**src/rtl/control_cmd_dispatch.sv**
```systemverilog
// Command-stream front end: decodes the opcode byte, forwards the payload bytes to
// the granted sub-command handler, and owns the shared framebuffer write port.
module control_cmd_dispatch #(
  parameter int unsigned           NUM_CMDS        = 2,
  parameter logic [NUM_CMDS*8-1:0] OPCODE_LIST     = 16'h504C,
  parameter int unsigned           BYTES_PER_PIXEL = 2,
  parameter int unsigned           PIXEL_HEIGHT    = 64,
  parameter int unsigned           PIXEL_WIDTH     = 64,
  parameter int unsigned           TIMEOUT_CYCLES  = 4096,
  localparam int unsigned RB = (PIXEL_HEIGHT > 1) ? $clog2(PIXEL_HEIGHT) : 1,
  localparam int unsigned CB = (PIXEL_WIDTH > 1) ? $clog2(PIXEL_WIDTH) : 1,
  localparam int unsigned PB = (BYTES_PER_PIXEL > 1) ? $clog2(BYTES_PER_PIXEL) : 1,
  localparam int unsigned SW = (NUM_CMDS > 1) ? $clog2(NUM_CMDS) : 1
) (
  input  logic                   clk,
  input  logic                   reset,
  input  logic                   byte_valid,
  input  logic [7:0]             byte_in,
  output logic [NUM_CMDS-1:0]    sub_enable,
  output logic [7:0]             sub_data,
  input  logic [NUM_CMDS-1:0]    sub_done,
  input  logic [NUM_CMDS*RB-1:0] sub_row,
  input  logic [NUM_CMDS*CB-1:0] sub_col,
  input  logic [NUM_CMDS*PB-1:0] sub_pixel,
  input  logic [NUM_CMDS*8-1:0]  sub_do,
  input  logic [NUM_CMDS-1:0]    sub_we,
  input  logic [NUM_CMDS-1:0]    sub_as,
  output logic [RB-1:0]          ram_row,
  output logic [CB-1:0]          ram_col,
  output logic [PB-1:0]          ram_pixel,
  output logic [7:0]             ram_do,
  output logic                   ram_we,
  output logic                   ram_as,
  output logic                   busy,
  output logic [SW-1:0]          active_sel,
  output logic                   cmd_error
);

  localparam int unsigned TW = $clog2(TIMEOUT_CYCLES);

  typedef enum logic [0:0] {
    ST_IDLE     = 1'b0,
    ST_DISPATCH = 1'b1
  } state_e;

  state_e              state_q, state_d;
  logic [SW-1:0]       sel_q, sel_d;
  logic [TW-1:0]       timer_q, timer_d;
  logic [NUM_CMDS-1:0] sub_enable_q, sub_enable_d;
  logic [7:0]          sub_data_q, sub_data_d;
  logic                cmd_error_q, cmd_error_d;
  logic                ram_as_q, ram_as_d;
  logic [NUM_CMDS-1:0] prev_as_q, prev_as_d;

  logic                match_hit;
  logic [SW-1:0]       match_idx;

  // Opcode lookup; scanning downward leaves the lowest matching index on duplicates
  always_comb begin
    match_hit = 1'b0;
    match_idx = '0;
    for (int i = int'(NUM_CMDS) - 1; i >= 0; i--) begin
      if (byte_in == OPCODE_LIST[8*i +: 8]) begin
        match_hit = 1'b1;
        match_idx = SW'(i);
      end
    end
  end

  // Next-state, byte forwarding, timeout and access-start regeneration
  always_comb begin
    state_d      = state_q;
    sel_d        = sel_q;
    timer_d      = timer_q;
    sub_enable_d = '0;
    sub_data_d   = sub_data_q;
    cmd_error_d  = 1'b0;
    ram_as_d     = ram_as_q;
    prev_as_d    = sub_as;

    unique case (state_q)
      ST_IDLE: begin
        if (byte_valid) begin
          if (match_hit) begin
            state_d = ST_DISPATCH;
            sel_d   = match_idx;
            timer_d = '0;
          end else begin
            cmd_error_d = 1'b1;
          end
        end
      end
      ST_DISPATCH: begin
        // Only the granted handler's toggles are reflected, including in its done cycle
        if (sub_as[sel_q] != prev_as_q[sel_q]) begin
          ram_as_d = ~ram_as_q;
        end
        if (sub_done[sel_q]) begin
          // A byte arriving with done belongs to the next command, not this handler
          state_d = ST_IDLE;
          timer_d = '0;
          if (byte_valid) begin
            if (match_hit) begin
              state_d = ST_DISPATCH;
              sel_d   = match_idx;
            end else begin
              cmd_error_d = 1'b1;
            end
          end
        end else if (byte_valid) begin
          sub_enable_d[sel_q] = 1'b1;
          sub_data_d          = byte_in;
          timer_d             = '0;
        end else if (timer_q == TW'(TIMEOUT_CYCLES - 1)) begin
          state_d     = ST_IDLE;
          cmd_error_d = 1'b1;
          timer_d     = '0;
        end else begin
          timer_d = timer_q + TW'(1);
        end
      end
      default: begin
        state_d = ST_IDLE;
      end
    endcase
  end

  // State and output registers
  always_ff @(posedge clk or negedge reset) begin
    if (!reset) begin
      state_q      <= ST_IDLE;
      sel_q        <= '0;
      timer_q      <= '0;
      sub_enable_q <= '0;
      sub_data_q   <= '0;
      cmd_error_q  <= 1'b0;
      ram_as_q     <= 1'b0;
      prev_as_q    <= '0;
    end else begin
      state_q      <= state_d;
      sel_q        <= sel_d;
      timer_q      <= timer_d;
      sub_enable_q <= sub_enable_d;
      sub_data_q   <= sub_data_d;
      cmd_error_q  <= cmd_error_d;
      ram_as_q     <= ram_as_d;
      prev_as_q    <= prev_as_d;
    end
  end

  // RAM port mux: granted handler's fields while dispatching, quiet otherwise
  always_comb begin
    ram_row   = '0;
    ram_col   = '0;
    ram_pixel = '0;
    ram_do    = '0;
    ram_we    = 1'b0;
    if (state_q == ST_DISPATCH) begin
      ram_row   = sub_row[sel_q*RB +: RB];
      ram_col   = sub_col[sel_q*CB +: CB];
      ram_pixel = sub_pixel[sel_q*PB +: PB];
      ram_do    = sub_do[sel_q*8 +: 8];
      ram_we    = sub_we[sel_q];
    end
  end

  assign sub_enable = sub_enable_q;
  assign sub_data   = sub_data_q;
  assign cmd_error  = cmd_error_q;
  assign ram_as     = ram_as_q;
  assign busy       = (state_q == ST_DISPATCH);
  assign active_sel = sel_q;

endmodule

```
**config.mk**
```make
export PLATFORM = asap7
export DESIGN_NAME = control_cmd_dispatch
export DESIGN_NICKNAME = d
export VERILOG_FILES = /design/src/rtl/control_cmd_dispatch.sv
export SDC_FILE = /design/constraint.sdc
export NUM_CORES = 1
export LEC_CHECK = 0
export ABC_AREA = 1
export BUFFER_PORTS_ARGS = -buffer_cell BUFx2_ASAP7_75t_R
export CAP_MARGIN = 20
export CORE_MARGIN = 2
export CORE_UTILIZATION = 25
export CORNER = BC
export CTS_BUF_LIST = BUFx16f_ASAP7_75t_R
export DETAILED_ROUTE_END_ITERATION = 8
export GPL_TIMING_DRIVEN = 0
export PLACE_DENSITY_LB_ADDON = 0.1
export SLEW_MARGIN = 5
export SYNTH_ARGS = -nofsm -noshare
export SYNTH_HDL_FRONTEND = slang
export SYNTH_SLANG_ARGS = --single-unit
```
**constraint.sdc**
```tcl
# times in ps, capacitances in fF
create_clock -name clk -period 595 [get_ports clk]
set_clock_uncertainty 15 [all_clocks]
set_input_delay 29.75 -clock clk [delete_from_list [all_inputs] [get_ports clk]]
set_output_delay 29.75 -clock clk [all_outputs]
set_load 5 [all_outputs]
```
==> flow_metrics.py, run 1 <==
metrics = {
    "yosys": {
        "synth_area_sq_um": 29.0,
        "synth_top_area_share_pct": 36.6,
        "synth-seq-cells": 28,
        "synth_cells": 218,
        "ys_warn_count": 1,
        "yosys-top-cells-area": "DFFASRHQNx1 (37%), OA21x2 (16%), NAND2x1 (6.6%)",
        "yosys.area.top_type": "DFFASRHQNx1",
        "synth.distinct_cells": 22,
        "syn_avg_cell_area_sq_um": 0.133,
        "synth-seq-area-share_pct": 36.6,
    },
    "detailed_routing": {
        "route.m3.wl_um": 275,
        "m2_length_um": 332,
        "wirelength_um": 731,
        "drt-initial-drc-count": 28,
        "post-route-drc-count": 0,
        "first_pass_iters": 4,
        "via_per_inst": 5.33,
        "vias": 2308,
        "wire_per_inst_um": 1.69,
        "ant_nets": 0,
        "wl_m4_um": 95,
    },
    "die": {
        "pin_count": 95,
        "rows": 39,
        "dieHeight_um": 14.8,
        "placeableCoreArea_sq_um": 113,
        "start_util_pct": 25.8,
        "die_area_sq_um": 218,
        "die_w_um": 14.8,
    },
    "timing": {
        "rsz0062_at_grt": "no",
        "min_period_ps": 232,
        "worst_slew_pin_slew_ps": 93.9,
        "final_hold_viol_count": 11,
        "finalSetupViolations": 0,
        "finalCritPeriodShare_pct": 38.9,
        "fin_tns_setup_ps": 0,
        "drv_slew": 0,
        "fmax_mhz": 4320,
        "max_slew_margin_pct": 70.7,
        "whs_ps": -2.50,
        "timing.final.ws_setup_ps": 363,
    },
    "layout": {
        "final_cell_mix": "BUFx2 (112), OA21x2 (45), DFFASRHQNx1 (28), TIEHIx1 (28), INVx1 (27)",
        "antenna_cells": 0,
        "final_nets": 415,
        "drive_above_1_share_pct": 52.7,
        "final_common_cell": "BUFx2",
        "finalInstanceArea_sq_um": 41.2,
        "synthToLayoutAreaGrowth_pct": 42.1,
    },
    "global_routing": {
        "grt_first_pass_wirelength_um": 1130,
        "grt.total_usage_pct": 4.02,
        "grt_pass1_vias": 2194,
        "grt_max_degree": 29,
        "grt-ovfl-total": 0,
    },
    "setup_path": {
        "r2r_start": "timer_q[0]",
        "max_stage_delay_ps": 44,
        "path_class": "register to primary output",
        "cp_data_required_time_ps": 550,
        "critPathCaptureType": "primary output",
        "crit_fanout": 10,
        "startpoint": "busy",
        "cpLargestDelayFamily": "buffers and inverters",
        "crit_chain": "INVx1 -> BUFx2 -> OA21x2 -> OA21x2 -> BUFx2",
        "path_buf_inv": 3,
        "slowest_stage": "DFFASRHQNx1",
        "worstPathArrival_ps": 187,
        "startpoint_type": "register",
    },
    "placed_design": {
        "place_area_sq_um": 39.3,
        "pre_cts_slack_ps": 388,
        "gp_congestion": 0.510,
        "portBuffers": 94,
        "place_hpwl_um": 614,
    },
    "power_and_ir_drop": {
        "total_leakage_power_uw": 0.0234,
        "design_power_total_uw": 247,
        "max-vdd-ir-drop_v": 0.00181,
        "p_per_area_nw_per_um2": 6000,
    },
    "clock_network": {
        "cts_tree": "built",
        "cts-root-buf": "BUFx16f",
        "cts.path.max_buffers": 2,
        "cts_buffers": 3,
        "clk_pin_slew_ps": 11,
        "clk_latency_ps": 31,
        "cts.sinks": 28,
        "h-tree-depth": 1,
    },
    "hold_path": {
        "min_path_type": "primary input to async pin",
    },
    "job": {
        "cap_violations": 0,
    },
    "status": {
        "status": "complete, but fails checks",
        "violations": "hold timing",
    },
}
==> final timing paths <==
check / to / slack, ps / depth (start not counted)
max: ram_col[4] / 363 / 5
max in group asynchronous: cmd_error / 547 / 1
min: timer_q[6] / -3 / 1
min in group clk: busy / 7 / 3
min reg2reg: timer_q[8] / 26 / 1
max reg2reg: timer_q[11] / 389 / 7
==> logic make-up (layout without fill, tap and decap cells) <==
| family | count (synthesis) | after routing | synth area share, % |
|---|---|---|---|
| compound gates | 77 | 77 | 27.8 |
| xor+xnor | 8 | 8 | 4.42 |
| buf+inv | 39 | 149 | 8.09 |
| flops | 28 | 28 | 36.6 |
| other cells | 1 | 28 | 0.151 |
| simple gates | 65 | 65 | 23.0 |
==> flip-flops by register name, summed over array words and instances (netlist names) <==
| name | cells |
|---|---|
| ram_as | 1 |
| busy | 1 |
| prev_as_q | 2 |
| active_sel | 1 |
| timer_q | 12 |
| sub_data | 8 |
| cmd_error | 1 |
| sub_enable | 2 |
==> area by class of cell <==
| class | instances | area [sq um] |
|---|---|---|
| buffer | 10 | 1.02 |
| clock buffer | 3 | 0.962 |
| clock inverter | 1 | 0.0583 |
| fill | 581 | 71.4 |
| inverter | 29 | 1.33 |
| multi-input combinational | 150 | 16.0 |
| sequential | 28 | 10.6 |
| tap | 78 | 2.27 |
| tie | 28 | 1.22 |
| timing repair buffer | 106 | 7.73 |
==> Yosys cell counts <==
library cell and n:
XNOR2x2 1, AOI21x1 8, DFFASRHQNx1 28, INVx1 27, AND2x2 3, AND3x1 3
NOR2x1 21, NOR3x1 2, NAND2x2 5, BUFx6f 4, XOR2x2 7, BUFx2 6
TIEHIx1 1, OR4x1 1, OA21x2 45, NAND3x1 4, AO21x1 9, INVx2 1
INVx4 1, NAND2x1 22, NOR2x2 4, OAI21x1 15
==> through the flow <==
| stage | instances | util, % |
|---|---|---|
| floorplan | 245 | - |
| global placement | 417 | 34.9 |
| detailed placement | 417 | 34.9 |
| CTS | 430 | 36.4 |
| global route | 433 | 36.6 |
| finish | 433 | 36.6 |
==> what timing repair did <==
item / in CTS / in global routing
setup buffers: 0 / 0
gates resized for setup: 0 / 0
hold endpoints to repair: 7 / 3
hold buffers: 9 / 3
==> report_power, final <==
| group | internal (uW) | switching, uW | leakage (uW) |
|---|---|---|---|
| clock network | 46.7 | 25.9 | 0.00101 |
| registers | 73.4 | 13.7 | 0.00307 |
| logic | 41.4 | 46.4 | 0.0193 |
| total | 161 | 85.9 | 0.0234 |
==> routing by layer <==
metal	GRT usage, %	vias up	share of wire [%]
M1	-	947	-
M7	0	-	0
M4	1.72	30	13
M6	0	0	0
M2	10.1	1201	45
M3	6.74	130	38
M5	1.29	0	3.7
Note: power is estimated with default switching activity, not from simulation.
==> run 2: changes to the inputs <==
==> constraint.sdc (replaced) <==
# times in ps, capacitances in fF
create_clock -name clk -period 225 [get_ports clk]
set_clock_uncertainty 15 [all_clocks]
set_input_delay 11.25 -clock clk [delete_from_list [all_inputs] [get_ports clk]]
set_output_delay 11.25 -clock clk [all_outputs]
set_load 5 [all_outputs]
==> run 2 against run 1 <==
Effect of this change:
- the run now ends clean
- sequential power rose to 2.6 times the previous value
- die area stayed put
- count of clock-buffer cells in the layout stayed put
- cell area rose by 2.3%
- global-route usage is 0.064 points higher
- first-iteration DRC count fell by 3.6%
- worst hold slack gained 3.6 ps
- combinational power increased to 2.7 times the previous value
- power grew to 2.7 times the previous value
- highest routed layer unchanged
- sequential cell count is the same
- utilization rose by 0.84 points
- critical path depth is the same
==> flow_metrics.py, run 2 (synthesis results as in run 1) <==
metrics = {
    "detailed_routing": {
        "drt-initial-drc-count": 27,
        "via_per_inst": 5.30,
        "vias": 2363,
        "wirelength_um": 738,
        "wire_per_inst_um": 1.65,
        "first_pass_iters": 4,
        "post-route-drc-count": 0,
        "ant_nets": 0,
    },
    "power_and_ir_drop": {
        "total_leakage_power_uw": 0.0240,
        "switching_share_pct": 34.7,
        "max-vdd-ir-drop_v": 0.00482,
        "clockPowerShare_pct": 29.2,
        "intPower_uw": 431,
        "p_sw_uw": 229,
        "p_per_area_nw_per_um2": 15700,
        "pwr-share-seq_pct": 34.9,
        "design_power_total_uw": 660,
        "combinationalPowerShare_pct": 35.9,
    },
    "layout": {
        "fill_cells": 586,
        "antenna_cells": 0,
        "largest_reg_flops": 12,
        "final_cell_mix": "BUFx2 (125), OA21x2 (45), DFFASRHQNx1 (28), TIEHIx1 (28), INVx1 (27)",
        "synthToLayoutAreaGrowth_pct": 45.3,
        "drive_above_1_share_pct": 54.3,
        "final_common_cell": "BUFx2",
        "regArea_sq_um": 10.6,
        "multi_input_area_sq_um": 16.0,
        "final_util_pct": 37.5,
        "regMostFlops": "timer_q",
        "final_nets": 428,
    },
    "clock_network": {
        "cts_tree": "built",
        "h-tree-depth": 1,
        "cts.sinks": 28,
        "cts.path.max_buffers": 2,
        "clk_pin_slew_ps": 10,
        "cts_buffers": 3,
        "cts-root-buf": "BUFx16f",
        "clk_latency_ps": 30,
    },
    "global_routing": {
        "grt_first_pass_wirelength_um": 1160,
        "grt_pass1_vias": 2277,
        "grt-ovfl-total": 0,
        "grt.total_usage_pct": 4.09,
        "grt_max_degree": 29,
    },
    "placed_design": {
        "portBuffers": 94,
        "gp_congestion": 0.510,
        "place_hpwl_um": 614,
    },
    "setup_path": {
        "cp_data_required_time_ps": 199,
        "crit_fanout": 10,
        "cpLargestDelayFamily": "buffers and inverters",
        "max_stage_delay_ps": 44,
        "path_class": "register to primary output",
        "startpoint": "busy",
        "worstPathArrival_ps": 186,
        "path_buf_inv": 3,
        "crit_chain": "INVx1 -> BUFx2 -> OA21x2 -> OA21x2 -> BUFx2",
        "slowest_stage": "DFFASRHQNx1",
        "critPathCaptureType": "primary output",
        "r2r_start": "timer_q[0]",
        "startpoint_type": "register",
    },
    "die": {
        "pin_count": 95,
        "start_util_pct": 25.8,
        "placeableCoreArea_sq_um": 113,
        "die_area_sq_um": 218,
        "die_w_um": 14.8,
        "dieHeight_um": 14.8,
        "rows": 39,
    },
    "timing": {
        "final_hold_viol_count": 0,
        "fin_tns_setup_ps": 0,
        "rsz0062_at_grt": "no",
        "drv_slew": 0,
        "finalSetupViolations": 0,
        "min_period_ps": 212,
        "max_slew_margin_pct": 71.1,
        "fmax_mhz": 4710,
        "worst_slew_pin_slew_ps": 92.6,
        "finalCritPeriodShare_pct": 94.4,
        "whs_ps": 1.15,
    },
    "status": {
        "status": "finished clean",
    },
    "hold_path": {
        "worstHoldStart": "byte_valid",
        "min_path_type": "primary input to register",
    },
    "job": {
        "cap_violations": 0,
    },
}
-- run 2: changes by cell type in the layout (fill, tap and decap cells not counted), sizes merged --
cell / change
BUF: +13
-- run 2: what timing repair did --
| item | 4_1_cts | 5_1_grt |
|---|---|---|
| setup buffers | 0 | 0 |
| hold endpoints to repair | 40 | 0 |
| gates resized for setup | 0 | 0 |
| hold buffers | 25 | 0 |
-- run 2: per-stage QoR --
| step | cell area, sq um | worst slack, ps | instances |
|---|---|---|---|
| after floorplan | 30.2 | 28.9 | 245 |
| after global placement | 39.3 | 19.4 | 417 |
| after detailed placement | 39.3 | 17.8 | 417 |
| after CTS | 42.2 | 10.2 | 446 |
| after global routing | 42.2 | 4.16 | 446 |
| final | 42.2 | 12.6 | 446 |
-- run 2: final cells by class --
cell class / instances / area share (%)
multi-input combinational: 150 / 38.0
sequential: 28 / 25.2
timing repair buffer: 119 / 20.6
tap: 78 / 5.39
inverter: 29 / 3.15
tie: 28 / 2.90
buffer: 10 / 2.42
clock buffer: 3 / 2.28
clock inverter: 1 / 0.138
-- run 2: worst reg2reg max path, stage delays in order (launching register included) --
cell         delay, ps
DFFASRHQNx1         58
NOR2x2              23
NAND2x2             19
NOR2x2              18
AOI21x1             17
BUFx6f              20
OAI21x1             14
NAND2x2             10
-- run 2: routing by layer --
layer	wire, um	vias to the layer above	GRT usage [%]
M7	0	-	0
M2	336	1230	10.3
M3	277	130	6.83
M1	-	973	-
M6	0	0	0
M4	96	30	1.64
M5	27	0	1.35
-- run 2: power by group through the flow --
| stage | clock network [uW] | logic, uW | registers (uW) |
|---|---|---|---|
| after detailed placement | 0 | 231 | 234 |
| after CTS | 197 | 241 | 231 |
| after global placement | 0 | 230 | 234 |
| final | 193 | 237 | 230 |
| after floorplan | 0 | 163 | 231 |
| after global routing | 203 | 250 | 233 |
-- run 2: final timing paths --
check	depth (start not counted)	slack, ps	end
max	5	13	ram_col[4]
min	4	1	busy
max reg2reg	7	18	timer_q[11]
min reg2reg	1	26	timer_q[8]
max in group asynchronous	3	172	sub_data[5]
min in group asynchronous	3	3	timer_q[6]
==> run 3: changes to the inputs <==
--- a/config.mk
+++ b/config.mk
@@ -9,12 +9,13 @@
 export BUFFER_PORTS_ARGS = -buffer_cell BUFx2_ASAP7_75t_R
 export CAP_MARGIN = 20
 export CORE_MARGIN = 2
-export CORE_UTILIZATION = 25
+export CORE_UTILIZATION = 50
 export CORNER = BC
 export CTS_BUF_LIST = BUFx16f_ASAP7_75t_R
 export DETAILED_ROUTE_END_ITERATION = 8
 export GPL_TIMING_DRIVEN = 0
 export PLACE_DENSITY_LB_ADDON = 0.1
+export SKIP_CTS_REPAIR_TIMING = 1
 export SLEW_MARGIN = 5
 export SYNTH_ARGS = -nofsm -noshare
 export SYNTH_HDL_FRONTEND = slang
==> run 3 against run 2 <==
Effect of this change:
- via count increased by 4.7%
- clock power barely moved
- first-iteration DRC count increased by 100%
- fmax up 0.23%
- sequential share of layout area up 0.42 points
- register-to-register slack lost 4 ps
- critical endpoint is now ram_row[0]
- largest cell class unchanged
==> flow_metrics.py, run 3 (synthesis results as in run 1) <==
metrics = {
    "die": {
        "dieHeight_um": 11.6,
        "die_area_sq_um": 135,
        "pin_count": 95,
        "rows": 27,
        "start_util_pct": 52.6,
        "placeableCoreArea_sq_um": 55.1,
        "die_w_um": 11.6,
    },
    "power_and_ir_drop": {
        "combinationalPowerShare_pct": 36.0,
        "total_leakage_power_uw": 0.0240,
        "intPower_uw": 432,
        "clockPowerShare_pct": 29.2,
        "pwr-share-seq_pct": 34.8,
        "p_per_area_nw_per_um2": 16000,
        "switching_share_pct": 35.1,
        "max-vdd-ir-drop_v": 0.00986,
        "p_sw_uw": 233,
    },
    "setup_path": {
        "crit_fanout": 10,
        "cp_data_required_time_ps": 199,
        "startpoint": "busy",
        "path_class": "register to primary output",
        "reg2reg_depth": 7,
        "max_stage_delay_ps": 44,
        "startpoint_type": "register",
        "path_buf_inv": 3,
        "worstReg2RegEnd": "timer_q[11]",
        "r2r_slack_ps": 14,
        "slowest_stage": "DFFASRHQNx1",
        "cpLargestDelayFamily": "buffers and inverters",
        "r2r_start": "timer_q[0]",
        "worstPathArrival_ps": 186,
        "critPathCaptureType": "primary output",
        "crit_chain": "INVx1 -> BUFx2 -> OA21x2 -> OA21x2 -> BUFx2",
    },
    "detailed_routing": {
        "route.m3.wl_um": 345,
        "drt-initial-drc-count": 55,
        "ant_nets": 0,
        "wl_m4_um": 72,
        "via_per_inst": 5.86,
        "m2_length_um": 243,
        "vias": 2474,
        "wirelength_um": 742,
        "post-route-drc-count": 0,
        "first_pass_iters": 3,
        "wire_per_inst_um": 1.76,
    },
    "placed_design": {
        "gp_congestion": 0.568,
        "pre_cts_slack_ps": 19.4,
        "place_hpwl_um": 600,
        "portBuffers": 94,
    },
    "layout": {
        "final_cell_mix": "BUFx2 (125), OA21x2 (45), DFFASRHQNx1 (28), TIEHIx1 (28), INVx1 (27)",
        "final_util_pct": 75.3,
        "regMostFlops": "timer_q",
        "multi_input_area_sq_um": 16.0,
        "final_nets": 428,
        "drive_above_1_share_pct": 54.3,
        "synthToLayoutAreaGrowth_pct": 43.0,
        "regArea_sq_um": 10.6,
        "largest_reg_flops": 12,
        "final_common_cell": "BUFx2",
        "fill_cells": 289,
        "antenna_cells": 0,
    },
    "timing": {
        "min_period_ps": 212,
        "finalCritPeriodShare_pct": 94.2,
        "whs_ps": 1.76,
        "fin_tns_setup_ps": 0,
        "fmax_mhz": 4720,
        "drv_slew": 0,
        "max_slew_margin_pct": 71.4,
        "timing.final.ws_setup_ps": 13.0,
        "finalSetupViolations": 0,
        "rsz0062_at_grt": "no",
        "final_hold_viol_count": 0,
        "worst_slew_pin_slew_ps": 91.4,
    },
    "clock_network": {
        "cts_tree": "built",
        "h-tree-depth": 1,
        "clk_pin_slew_ps": 10,
        "cts-root-buf": "BUFx16f",
        "clk_latency_ps": 30,
        "cts_buffers": 3,
        "cts.sinks": 28,
        "cts.path.max_buffers": 2,
    },
    "hold_path": {
        "hold_depth": 4,
        "worstHoldStart": "byte_valid",
        "hold-path-endpoint": "busy",
        "min_path_type": "primary input to register",
    },
    "job": {
        "cap_violations": 0,
    },
    "status": {
        "status": "finished clean",
    },
    "global_routing": {
        "grt.total_usage_pct": 6.22,
        "grt_max_degree": 29,
        "grt_first_pass_wirelength_um": 1090,
        "grt_pass1_vias": 2242,
        "grt-ovfl-total": 0,
    },
}
[run 3: cell types whose count changed in the layout (fill, tap and decap cells not counted)]
cell	previous run	this run
INVx2	2	1
INVx3	0	1
[run 3: per-layer routing]
metal / vias to the layer above / track usage [%] / part of all wire, %
M7: - / 0 / 0
M5: 0 / 4.13 / 11
M6: 0 / 0 / 0
M4: 67 / 2.94 / 9.7
M3: 156 / 11.9 / 46
M2: 1278 / 11.7 / 33
M1: 973 / - / -
[run 3: how the worst max path moves through the flow]
stage,slack (ps),cells after the start,to
5_1_grt,7,5,ram_col[4]
2_1_floorplan,29,7,timer_q[11]
6_report,13,5,ram_row[0]
4_1_cts,12,5,ram_row[0]
3_5_place_dp,19,7,timer_q[11]
3_3_place_gp,21,7,timer_q[11]
[run 3: power groups by stage]
stage,clock (uW),combinational [uW],sequential [uW]
finish,194,239,232
global route,200,250,234
CTS,195,231,232
detailed placement,0,230,234
global placement,0,228,233
floorplan,0,163,231
[run 3: area by class of cell]
type / instances / share of cell area (%)
multi-input combinational: 150 / 38.6
clock buffer: 3 / 2.32
timing repair buffer: 119 / 20.9
buffer: 10 / 2.46
tap: 54 / 3.80
tie: 28 / 2.95
inverter: 29 / 3.20
sequential: 28 / 25.6
clock inverter: 1 / 0.176
[run 3: metrics by stage]
stage / instance area, sq um / total power [uW] / std cells
6_report: 41.5 / 665 / 422
5_1_grt: 41.5 / 684 / 422
4_1_cts: 39.7 / 658 / 397
3_5_place_dp: 38.6 / 465 / 393
3_3_place_gp: 38.6 / 461 / 393
2_1_floorplan: 30.2 / 394 / 245
[run 3: worst min-delay path, stage by stage]
cell and delay (ps):
BUFx2 11, BUFx2 15, NAND2x1 13, NAND2x1 7
